`config.mk`:
```
export PLATFORM = ihp-sg13g2
export DESIGN_NAME = shift_add_multiplier
export DESIGN_NICKNAME = d
export VERILOG_FILES = /design/src/rtl/shift_add_multiplier.sv
export SDC_FILE = /design/constraint.sdc
export NUM_CORES = 1
export LEC_CHECK = 0
export ABC_AREA = 1
export BUFFER_PORTS_ARGS = -buffer_cell sg13g2_buf_1
export CORE_MARGIN = 20
export CORE_UTILIZATION = 60
export CTS_BUF_LIST = sg13g2_buf_8
export CTS_CLUSTER_DIAMETER = 120
export DETAILED_ROUTE_END_ITERATION = 12
export GPL_TIMING_DRIVEN = 0
export PLACE_DENSITY_LB_ADDON = 0.08
export SETUP_SLACK_MARGIN = 0.3
export SLEW_MARGIN = 20
export SYNTH_ARGS = -nofsm -noshare
export SYNTH_HDL_FRONTEND = slang
export SYNTH_SLANG_ARGS = --single-unit
```
`constraint.sdc`:
```
create_clock -name clk -period 7.36 [get_ports clk]
set_input_delay 1.472 -clock clk [delete_from_list [all_inputs] [get_ports clk]]
set_output_delay 1.472 -clock clk [all_outputs]
set_load 0.02 [all_outputs]
```
`src/rtl/shift_add_multiplier.sv`:
```
// Multi-cycle unsigned WIDTH x WIDTH shift-add multiplier for the execute stage.
// One partial product per cycle is accumulated through a 64-bit hybrid adder.

// 4-bit carry-lookahead block: the carry inside the block is computed in parallel.
module cla_4 (
  input  logic [3:0] a,
  input  logic [3:0] b,
  input  logic       cin,
  output logic [3:0] sum,
  output logic       cout
);

  logic [3:0] g;
  logic [3:0] p;
  logic [4:0] c;

  // NOTE: every output of a combinational block gets a value on every path, so no latch is inferred.
  always_comb begin
    g    = a & b;
    p    = a ^ b;
    c[0] = cin;
    c[1] = g[0] | (p[0] & cin);
    c[2] = g[1] | (p[1] & g[0]) | (p[1] & p[0] & cin);
    c[3] = g[2] | (p[2] & g[1]) | (p[2] & p[1] & g[0]) | (p[2] & p[1] & p[0] & cin);
    c[4] = g[3] | (p[3] & g[2]) | (p[3] & p[2] & g[1]) | (p[3] & p[2] & p[1] & g[0])
         | (p[3] & p[2] & p[1] & p[0] & cin);
    sum  = p ^ c[3:0];
    cout = c[4];
  end

endmodule

// 64-bit hybrid adder: lookahead inside each 4-bit block, ripple between blocks.
module hybrid_adder_64 (
  input  logic [63:0] a,
  input  logic [63:0] b,
  input  logic        cin,
  output logic [63:0] sum,
  output logic        cout
);

  logic [16:0] carry;

  assign carry[0] = cin;
  assign cout     = carry[16];

  for (genvar i = 0; i < 16; i++) begin : g_blk
    cla_4 u_cla (
      .a    (a[4*i +: 4]),
      .b    (b[4*i +: 4]),
      .cin  (carry[i]),
      .sum  (sum[4*i +: 4]),
      .cout (carry[i+1])
    );
  end

endmodule

module shift_add_multiplier #(
  parameter int WIDTH = 32,  // only 32 matches the 64-bit adder
  parameter int CNT_W = 5    // 2**CNT_W must equal WIDTH
) (
  input  logic               clk,
  input  logic               rst_n,
  input  logic               start,
  input  logic [WIDTH-1:0]   a,
  input  logic [WIDTH-1:0]   b,
  output logic               busy,
  output logic               done,
  output logic [2*WIDTH-1:0] product
);

  localparam int PW = 2 * WIDTH;

  typedef enum logic [1:0] {
    IDLE = 2'd0,
    RUN  = 2'd1,
    DONE = 2'd2
  } state_t;

  state_t             state_q;
  state_t             state_d;
  logic [PW-1:0]      mcand_q;
  logic [WIDTH-1:0]   mplier_q;
  logic [PW-1:0]      acc_q;
  logic [CNT_W-1:0]   cnt_q;
  logic [PW-1:0]      addend;
  logic [PW-1:0]      sum;
  logic               adder_cout_unused;  // cannot assert for a WIDTH x WIDTH product
  logic               last_iter;

  assign addend    = mplier_q[0] ? mcand_q : '0;
  assign last_iter = (cnt_q == CNT_W'(WIDTH - 1));

  hybrid_adder_64 u_adder (
    .a    (acc_q),
    .b    (addend),
    .cin  (1'b0),
    .sum  (sum),
    .cout (adder_cout_unused)
  );

  // NOTE: sequential state uses non-blocking assignments so every register samples pre-edge values.
  always_ff @(posedge clk or negedge rst_n) begin
    if (!rst_n) begin
      state_q <= IDLE;
    end else begin
      state_q <= state_d;
    end
  end

  always_comb begin
    state_d = state_q;
    case (state_q)
      IDLE:    if (start) state_d = RUN;
      RUN:     if (last_iter) state_d = DONE;
      DONE:    state_d = IDLE;
      default: state_d = IDLE;
    endcase
  end

  // NOTE: the datapath registers are few and flat, so they are all reset; an abort leaves no stale partial state.
  always_ff @(posedge clk or negedge rst_n) begin
    if (!rst_n) begin
      mcand_q  <= '0;
      mplier_q <= '0;
      acc_q    <= '0;
      cnt_q    <= '0;
      product  <= '0;
    end else begin
      case (state_q)
        IDLE: begin
          if (start) begin
            mcand_q  <= {{WIDTH{1'b0}}, a};
            mplier_q <= b;
            acc_q    <= '0;
            cnt_q    <= '0;
          end
        end
        RUN: begin
          acc_q    <= sum;
          mcand_q  <= mcand_q << 1;
          mplier_q <= mplier_q >> 1;
          cnt_q    <= cnt_q + 1'b1;
          // The previous product stays visible until the final sum is ready.
          if (last_iter) product <= sum;
        end
        default: ;
      endcase
    end
  end

  assign busy = (state_q == RUN);
  assign done = (state_q == DONE);

endmodule

```
==> run summary, run 1 <==
RSZ-0062 raised after global routing: yes
GR Util All Layers: 11.86%
starting density of the core: 61.41%
post-synthesis net count: 1444
Worst EP arrival: 7130 ps
std cell rows: 49
fin crit share: 94.80%
DRC errors left: 0
pwr/cell area: 202.6 nW/um^2
Layout area overhead: 16.71%
setup slack, reg-to-reg: 380 ps
TNS Setup: 0 ps
Total Die Area: 52490 sq um
num tapcells: 0
largest net degree at the start of global routing: 9
hold path depth: 2
H-Tree Depth: 3
initial antenna violation count: 0
worst-margin pin slew: 321.5 ps
Yosys top cell area share: 52.75%
max incr delay on CP: 200 ps
Core ar.: 34940 sq um
leakage dissipation: 767.7 nW
final wirelength: 49.63 mm
total power draw: 5.073 mW
Vias: 11130
post-layout util: 71.67%
Hold Startpoint: mcand_q[51]
Mapped Area: 21460 sq um
Max FO, Critical Path: 3
# clock sinks: 231
Setup WS post-layout: 382.7 ps
worst slack, placed: 525.8 ps
Gate Count Post-Synth: 1377
crit path launch type: register
origin of the critical flop-to-flop path: mplier_q[0]
Unique masters post-synth: 27
Critical Path End Type: register
Iteration-0 DRC Markers: 600
Worst VDD drop: 4.247 mV
WL Metal3: 22.18 mm
hpwl dp: 37.12 mm
top post-synthesis cells by area: dfrbpq_1 (53%), o21ai_1 (11%), nand2_1 (7.1%), inv_1 (4.0%), nand2_2 (3.9%)
first-pass GRT wire length: 71.95 mm
endpoints failing hold: 0
cts-stage hold buffer count: 0
max_cap viols: 0
outcome: complete, no violations
synth cell count leaders: o21ai_1 (268), dfrbpq_1 (231), nand2_1 (210)
Worst-path clk slew: 40 ps
RR Endpoint: product[45]
post-synth top area cell: dfrbpq_1
syn_area_per_cell: 15.58 sq um
I/O Buffers: 132
count leader, synth: o21ai_1
Achievable Freq: 143.3 MHz
Avg WL per Cell: 27.97 um
Tmin final: 6977 ps
#FFs+latches synth: 231
ant diodes: 0
Pre-antenna DRT Iters: 4
clk buf depth: 3
critical path class: register to register
Fin Hold WS: 283.1 ps
Die Height: 229.1 um
Die W: 229.1 um
Nets: 1839
Hold Path End: mcand_q[52]
CP max-delay cell: dfrbpq_2
slew margin rel.: 87.18%
Inserted Clock Buffers: 38
max-fanout violation count: 0
Worst Path Required: 7510 ps
Root Buffer: buf_8
total grt overflow: 0
most used flip-flop cell after synthesis: dfrbpq_1
CTS tree: built
sequential fraction of the synthesis area: 52.75%
Final Max Tran Viols: 0
skew final: 7.715 ps
synth warn: 1
Routability Congestion: 0.5408
worst skew pair latency: 280 ps
r2r worst-path depth: 96
routed length on Metal4: 3.404 mm
final setup violation count: 0
IO Pins: 133
layout cell share with drive strength beyond 1: 9.526%
hold crit path type: register to register
most used cell, CP: nand2_2
wl on Metal2: 23.98 mm
Routed Antenna Nets: 0
vias per cell: 6.272
number of global-route vias before repair: 10520
## timing repair
action                                  in CTS  in global routing
gates resized for setup                      0                 11
endpoints found under the setup margin       0                 12
setup buffers                                0                107
endpoints found under the hold margin        0                  0
## cells in the final DEF (no fill, tap or decap)
cell type      count
nor2b_1           28
a22oi_1           62
nor2_1            14
dfrbpq_1         229
dlygate4sd2_1      1
mux2_1             9
buf_2              2
inv_4              3
buf_16             1
buf_1            411
nand2b_1          11
xnor2_1           18
nand2_1          209
inv_1            157
nor3_2             3
o21ai_1          268
a21oi_2            2
inv_2              5
nand3b_1           8
a21oi_1           84
buf_4              5
nand2_2           77
xor2_1             6
nand3_1           64
nor2b_2           16
buf_8             53
dfrbpq_2           2
and2_1             1
nor3_1            18
a21o_1             7
## logic make-up after synthesis
logic type,synth area share [%]
AND/OR/NAND/NOR,18.21
flip-flops,52.75
AO/OA/AOI/OAI,18.52
buffers and inverters,8.144
XOR/XNOR,1.624
multiplexers,0.7611
## routing by layer
| metal | GRT usage (%) | part of all wire, % | vias to the layer above |
|---|---|---|---|
| Metal4 | 0.4874 | 6.9 | 4 |
| Metal1 | - | - | 5570 |
| Metal2 | 28.56 | 48 | 5132 |
| Metal3 | 19.35 | 45 | 420 |
| Metal5 | 0.05338 | 0.12 | - |
## worst max-delay path, delay by kind of cell, from the launching register on
kind | cells | cell delay, ps
buf+inv | 26 | 1940
compound gates | 3 | 410
simple gates | 67 | 4300
flops | 1 | 200
## cell type report
| cell class | instances | area [sq um] |
|---|---|---|
| Sequential cell | 231 | 11320 |
| Fill cell | 1653 | 9898 |
| Multi-Input combinational cell | 905 | 8415 |
| Clock inverter | 1 | 5.443 |
| Buffer | 77 | 829.2 |
| Inverter | 164 | 918.1 |
| Timing Repair Buffer | 355 | 2587 |
| Clock buffer | 41 | 967.1 |
## power breakdown
group | internal [mW] | switching [mW] | total, mW
registers | 2.44 | 0.209 | 2.65
clock network | 0.411 | 0.327 | 0.738
logic | 0.603 | 1.08 | 1.68
## worst max path at each step
stage                start     endpoint  cells past startpoint
2_1_floorplan  mplier_q[0]  product[62]                     98
5_1_grt        mplier_q[0]  product[45]                     96
6_report       mplier_q[0]  product[45]                     96
3_5_place_dp   mplier_q[0]  product[62]                     97
4_1_cts        mplier_q[0]  product[62]                     97
3_3_place_gp         rst_n  product[13]                      1
## stage by stage
step,cell area [sq um],cells
final,25040,1774
after global routing,25040,1774
after CTS,24230,1667
after detailed placement,23260,1625
after global placement,22420,1509
after floorplan,21460,1377
## flip-flops by register name (all words and copies together) (netlist names)
signal	cells
acc_q	64
mcand_q	64
product	64
mplier_q	32
cnt_q	5
state_q	2
(Power assumes the default switching activity.)
==> run 2: changes to the inputs <==
CELL_PAD_IN_SITES_DETAIL_PLACEMENT = 0   (was unset)
CELL_PAD_IN_SITES_GLOBAL_PLACEMENT = 1   (was unset)
CORE_UTILIZATION = 51   (was 60)
clock period = 8.4 ns   (was 7.36 ns; I/O delays follow)
==> run 2 against run 1 <==
Count of clock-buffer cells in the layout did not move. Final cell count fell by 6.2%. Largest cell class unchanged. Setup slack improved by 1100 ps. Non-clock buffer count fell by 110. Fmax rose by 0.59%. Via count fell by 7.7%.
==> run summary, run 2 (synthesized netlist as in run 1, its figures left out) <==
H-Tree Depth: 3
Nets: 1729
Critical Path End Type: register
IO Pins: 133
max incr delay on CP: 220 ps
Metal3 Track Usage GR: 17.83%
most common cell after layout, fill and taps aside: buf_1
Iteration-0 DRC Markers: 536
Post-CTS Setup Bufs: 0
max_cap viols: 0
initial antenna violation count: 0
Tmin final: 6936 ps
worst skew pair latency: 280 ps
cts-stage hold buffer count: 0
post-layout util: 59.09%
largest net degree at the start of global routing: 9
endpoints failing hold: 0
critical path class: register to register
Die W: 245.1 um
Pre-antenna DRT Iters: 5
worst-margin pin slew: 348.5 ps
Metal4 GRT Util: 0.07209%
hold crit path type: register to register
clk buf depth: 3
Max FO, Critical Path: 8
I/O Buffers: 132
Worst EP arrival: 7090 ps
Total Die Area: 60080 sq um
number of global-route vias before repair: 10730
DRC errors left: 0
max-fanout violation count: 0
Worst-path clk slew: 30 ps
first-pass GRT wire length: 74.03 mm
Layout area overhead: 12.82%
CTS resizes: 0
Inserted Clock Buffers: 38
Fin Hold WS: 283.3 ps
vias per cell: 6.171
Seq pwr share: 52.9%
fin crit share: 82.57%
Core ar.: 40970 sq um
Largest regs: acc_q x64, mcand_q x64, product x64
slew margin rel.: 86.10%
CTS tree: built
ant diodes: 0
P_sw: 1.381 mW
layer with the highest usage: Metal2
skew final: 9.180 ps
Worst Path Required: 8560 ps
switching share of power: 31.45%
most used cell, CP: nand2_2
Clock power frac: 14.6%
most frequent cells in the layout: buf_1 (304), o21ai_1 (268), dfrbpq_1 (231)
Die Height: 245.1 um
GR Util All Layers: 10.56%
starting density of the core: 52.38%
final setup violation count: 0
RSZ-0062 raised after global routing: no
total grt overflow: 0
TNS Setup: 0 ps
layout cell share with drive strength beyond 1: 9.555%
Routed Antenna Nets: 0
hpwl dp: 37.90 mm
Avg WL per Cell: 28.95 um
std cell rows: 53
logic gate share of total power: 32.5%
Vias: 10270
leakage dissipation: 1170 nW
Worst VDD drop: 4.717 mV
Achievable Freq: 144.2 MHz
filler instances: 2272
CP max-delay cell: dfrbpq_1
crit path launch type: register
Int Pwr: 3.009 mW
pwr/cell area: 181.4 nW/um^2
# clock sinks: 231
Metal2 Use GR: 25.08%
Routability Congestion: 0.5290
Root Buffer: buf_8
num tapcells: 0
final wirelength: 48.18 mm
outcome: complete, no violations
Final Max Tran Viols: 0
[run 2: cell types whose count changed in the layout (fill, tap and decap cells not counted), sizes merged]
cell  previous run  this run
buf            472       362
[run 2: area by class of cell]
| type | instances | area [sq um] | share of cell area, % |
|---|---|---|---|
| plain buffers | 77 | 829.2 | 3.425 |
| flip-flops and latches | 231 | 11320 | 46.75 |
| inverters | 164 | 918.1 | 3.793 |
| repair buffers | 245 | 1778 | 7.345 |
| clock buffers | 41 | 967.1 | 3.995 |
| clock inverters | 1 | 5.443 | 0.02249 |
| multi-input cells | 905 | 8393 | 34.67 |
[run 2: worst paths after layout]
| kind | from | endpoint | slack, ps | cells past startpoint |
|---|---|---|---|---|
| setup / recovery | mplier_q[0] | product[63] | 1460 | 98 |
| hold / removal | product[61] | product[61] | 280 | 2 |
| setup reg to reg | mplier_q[0] | product[63] | 1460 | 98 |
| hold reg to reg | product[61] | product[61] | 280 | 2 |
| max in group asynchronous | rst_n | product[33] | 5730 | 5 |
| min in group asynchronous | rst_n | product[41] | 2080 | 3 |
[run 2: power by group through the flow]
stage	clock (mW)	sequential (mW)	combinational (mW)
2_1_floorplan	0	2.35	0.924
3_3_place_gp	0	2.36	1.32
3_5_place_dp	0	2.33	1.42
4_1_cts	0.647	2.32	1.43
5_1_grt	0.687	2.36	1.61
6_report	0.642	2.32	1.43
[run 2: metal layers]
metal   wire, um  share of wire, %
Metal5         0                 0
Metal4      1353               2.8
Metal3     22730                47
Metal2     24090                50
[run 2: stage by stage]
step	power [mW]	area (sq um)	std cells	worst slack [ps]
2_1_floorplan	3.272	21460	1377	2655
3_3_place_gp	3.679	22420	1509	892.9
3_5_place_dp	3.760	23240	1622	1593
4_1_cts	4.403	24210	1664	1559
5_1_grt	4.652	24210	1664	726.2
6_report	4.391	24210	1664	1464
[run 2: worst max-delay path, delay by kind of cell (launching register included)]
kind,cells,cell delay (ps)
AOI/OAI and AO/OA,1,110
buffers and inverters,4,600
DFF,1,220
and+or+nand+nor,93,5840
==> run 3: changes to the inputs <==
CORE_UTILIZATION = 48   (was 51)
clock period = 6.6 ns   (was 8.4 ns; I/O delays follow)
==> run 3 against run 2 <==
Hold slack better by 1.5 ps. Clock skew up 5.3 ps. Largest cell class unchanged. Wire length up 3.2%. Highest routed layer is now Metal5. Clock power up 30%. Die area up 5.2%. First-iteration DRC count up 0.37%. Total power up 28%. Design area up 1.4%. Setup slack worse by 1300 ps. Final cell count up 2.5%. Global-route usage down 0.28 points. Non-clock buffer count up 41.
==> run summary, run 3 (synthesized netlist as in run 1, its figures left out) <==
clk buf depth: 3
most frequent cells in the layout: buf_1 (343), o21ai_1 (268), dfrbpq_1 (230)
ant diodes: 0
most used cell, CP: nand2_2
DRC errors left: 0
WL Metal3: 23.53 mm
Hold Path End: mcand_q[51]
first-pass GRT wire length: 74.53 mm
worst-margin pin slew: 354.6 ps
Worst VDD drop: 7.085 mV
pwr/cell area: 230.0 nW/um^2
Worst-path clk slew: 30 ps
Iteration-0 DRC Markers: 538
vias per cell: 6.113
setup slack, reg-to-reg: 120 ps
endpoints failing hold: 0
Die Height: 251.4 um
Avg WL per Cell: 29.15 um
std cell rows: 55
# clock sinks: 231
Critical Path End Type: register
max_cap viols: 0
H-Tree Depth: 3
Layout area overhead: 14.35%
Routed Antenna Nets: 0
Final Max Tran Viols: 0
hold crit path type: register to register
max incr delay on CP: 210 ps
Core ar.: 43910 sq um
Vias: 10420
number of global-route vias before repair: 10660
Nets: 1770
Hold Startpoint: mcand_q[50]
hpwl dp: 38.54 mm
layout cell share with drive strength beyond 1: 9.795%
Fin Hold WS: 284.7 ps
fin crit share: 98.22%
Inserted Clock Buffers: 38
GR Util All Layers: 10.28%
Total Die Area: 63220 sq um
hold path depth: 2
initial antenna violation count: 0
crit path launch type: register
total power draw: 5.643 mW
I/O Buffers: 132
wl on Metal2: 24.67 mm
largest net degree at the start of global routing: 11
most common cell after layout, fill and taps aside: buf_1
Die W: 251.4 um
leakage dissipation: 1331 nW
Achievable Freq: 154.3 MHz
Tmin final: 6483 ps
r2r worst-path depth: 99
total grt overflow: 0
CTS tree: built
RSZ-0062 raised after global routing: yes
Routability Congestion: 0.5207
Worst EP arrival: 6640 ps
critical path class: register to register
outcome: complete, no violations
Worst Path Required: 6760 ps
CP max-delay cell: o21ai_1
max-fanout violation count: 0
RR Endpoint: product[63]
worst skew pair latency: 290 ps
Pre-antenna DRT Iters: 4
origin of the critical flop-to-flop path: mplier_q[0]
slew margin rel.: 85.86%
num tapcells: 0
starting density of the core: 48.87%
IO Pins: 133
final wirelength: 49.71 mm
final setup violation count: 0
skew final: 14.48 ps
Max FO, Critical Path: 3
routed length on Metal4: 1.499 mm
Largest regs: acc_q x64, mcand_q x64, product x64
Root Buffer: buf_8
## run 3: area by class of cell
cell class	instances	area [sq um]
Sequential cell	231	11320
Multi-Input combinational cell	905	8413
Inverter	164	918.1
Timing Repair Buffer	286	2085
Clock buffer	41	967.1
Buffer	77	829.2
Fill cell	2499	19370
Clock inverter	1	5.443
## run 3: critical path: cells and delay by family (launching register included)
family | cells | cell delay [ps]
flops | 1 | 200
buf+inv | 1 | 70
simple gates | 97 | 5870
compound gates | 1 | 210
## run 3: where the power goes
part           total, mW  internal [mW]  switching, mW
clock              0.832          0.459          0.372
sequential          2.96           2.73          0.230
combinational       1.86          0.667           1.19
## run 3: routing by layer
| metal | track usage [%] | part of all wire, % | up-vias |
|---|---|---|---|
| Metal1 | - | - | 5435 |
| Metal2 | 23.60 | 50 | 4815 |
| Metal3 | 17.48 | 47 | 168 |
| Metal4 | 0.7003 | 3.0 | 4 |
| Metal5 | 0 | 0.026 | - |
## run 3: worst max path at each step
| stage | startpoint | endpoint | slack [ps] | cells past startpoint |
|---|---|---|---|---|
| 6_report | mplier_q[0] | product[63] | 120 | 99 |
| 5_1_grt | mplier_q[0] | product[63] | -440 | 100 |
| 4_1_cts | mplier_q[0] | product[63] | 50 | 100 |
| 3_5_place_dp | mplier_q[0] | product[63] | -100 | 98 |
| 3_3_place_gp | rst_n | mcand_q[15] | -560 | 1 |
| 2_1_floorplan | mplier_q[0] | product[62] | 860 | 98 |
## run 3: stage by stage
step	worst slack [ps]	util (%)	setup TNS [ps]	area (sq um)	std cells
after floorplan	855.0	-	0	21460	1377
after global placement	-559.2	51.05	-115160	22420	1509
after detailed placement	-104.8	52.93	-266.9	23240	1623
after CTS	45.20	55.18	0	24230	1666
after global routing	-442.3	55.88	-2723	24540	1705
final	117.3	55.88	0	24540	1705
## run 3: timing repair
action / 4_1_cts / 5_1_grt
endpoints found under the hold margin: 0 / 0
pin swaps: 1 / 4
setup buffers: 1 / 38
endpoints found under the setup margin: 10 / 20
hold buffers: 0 / 0
resized for setup: 3 / 6
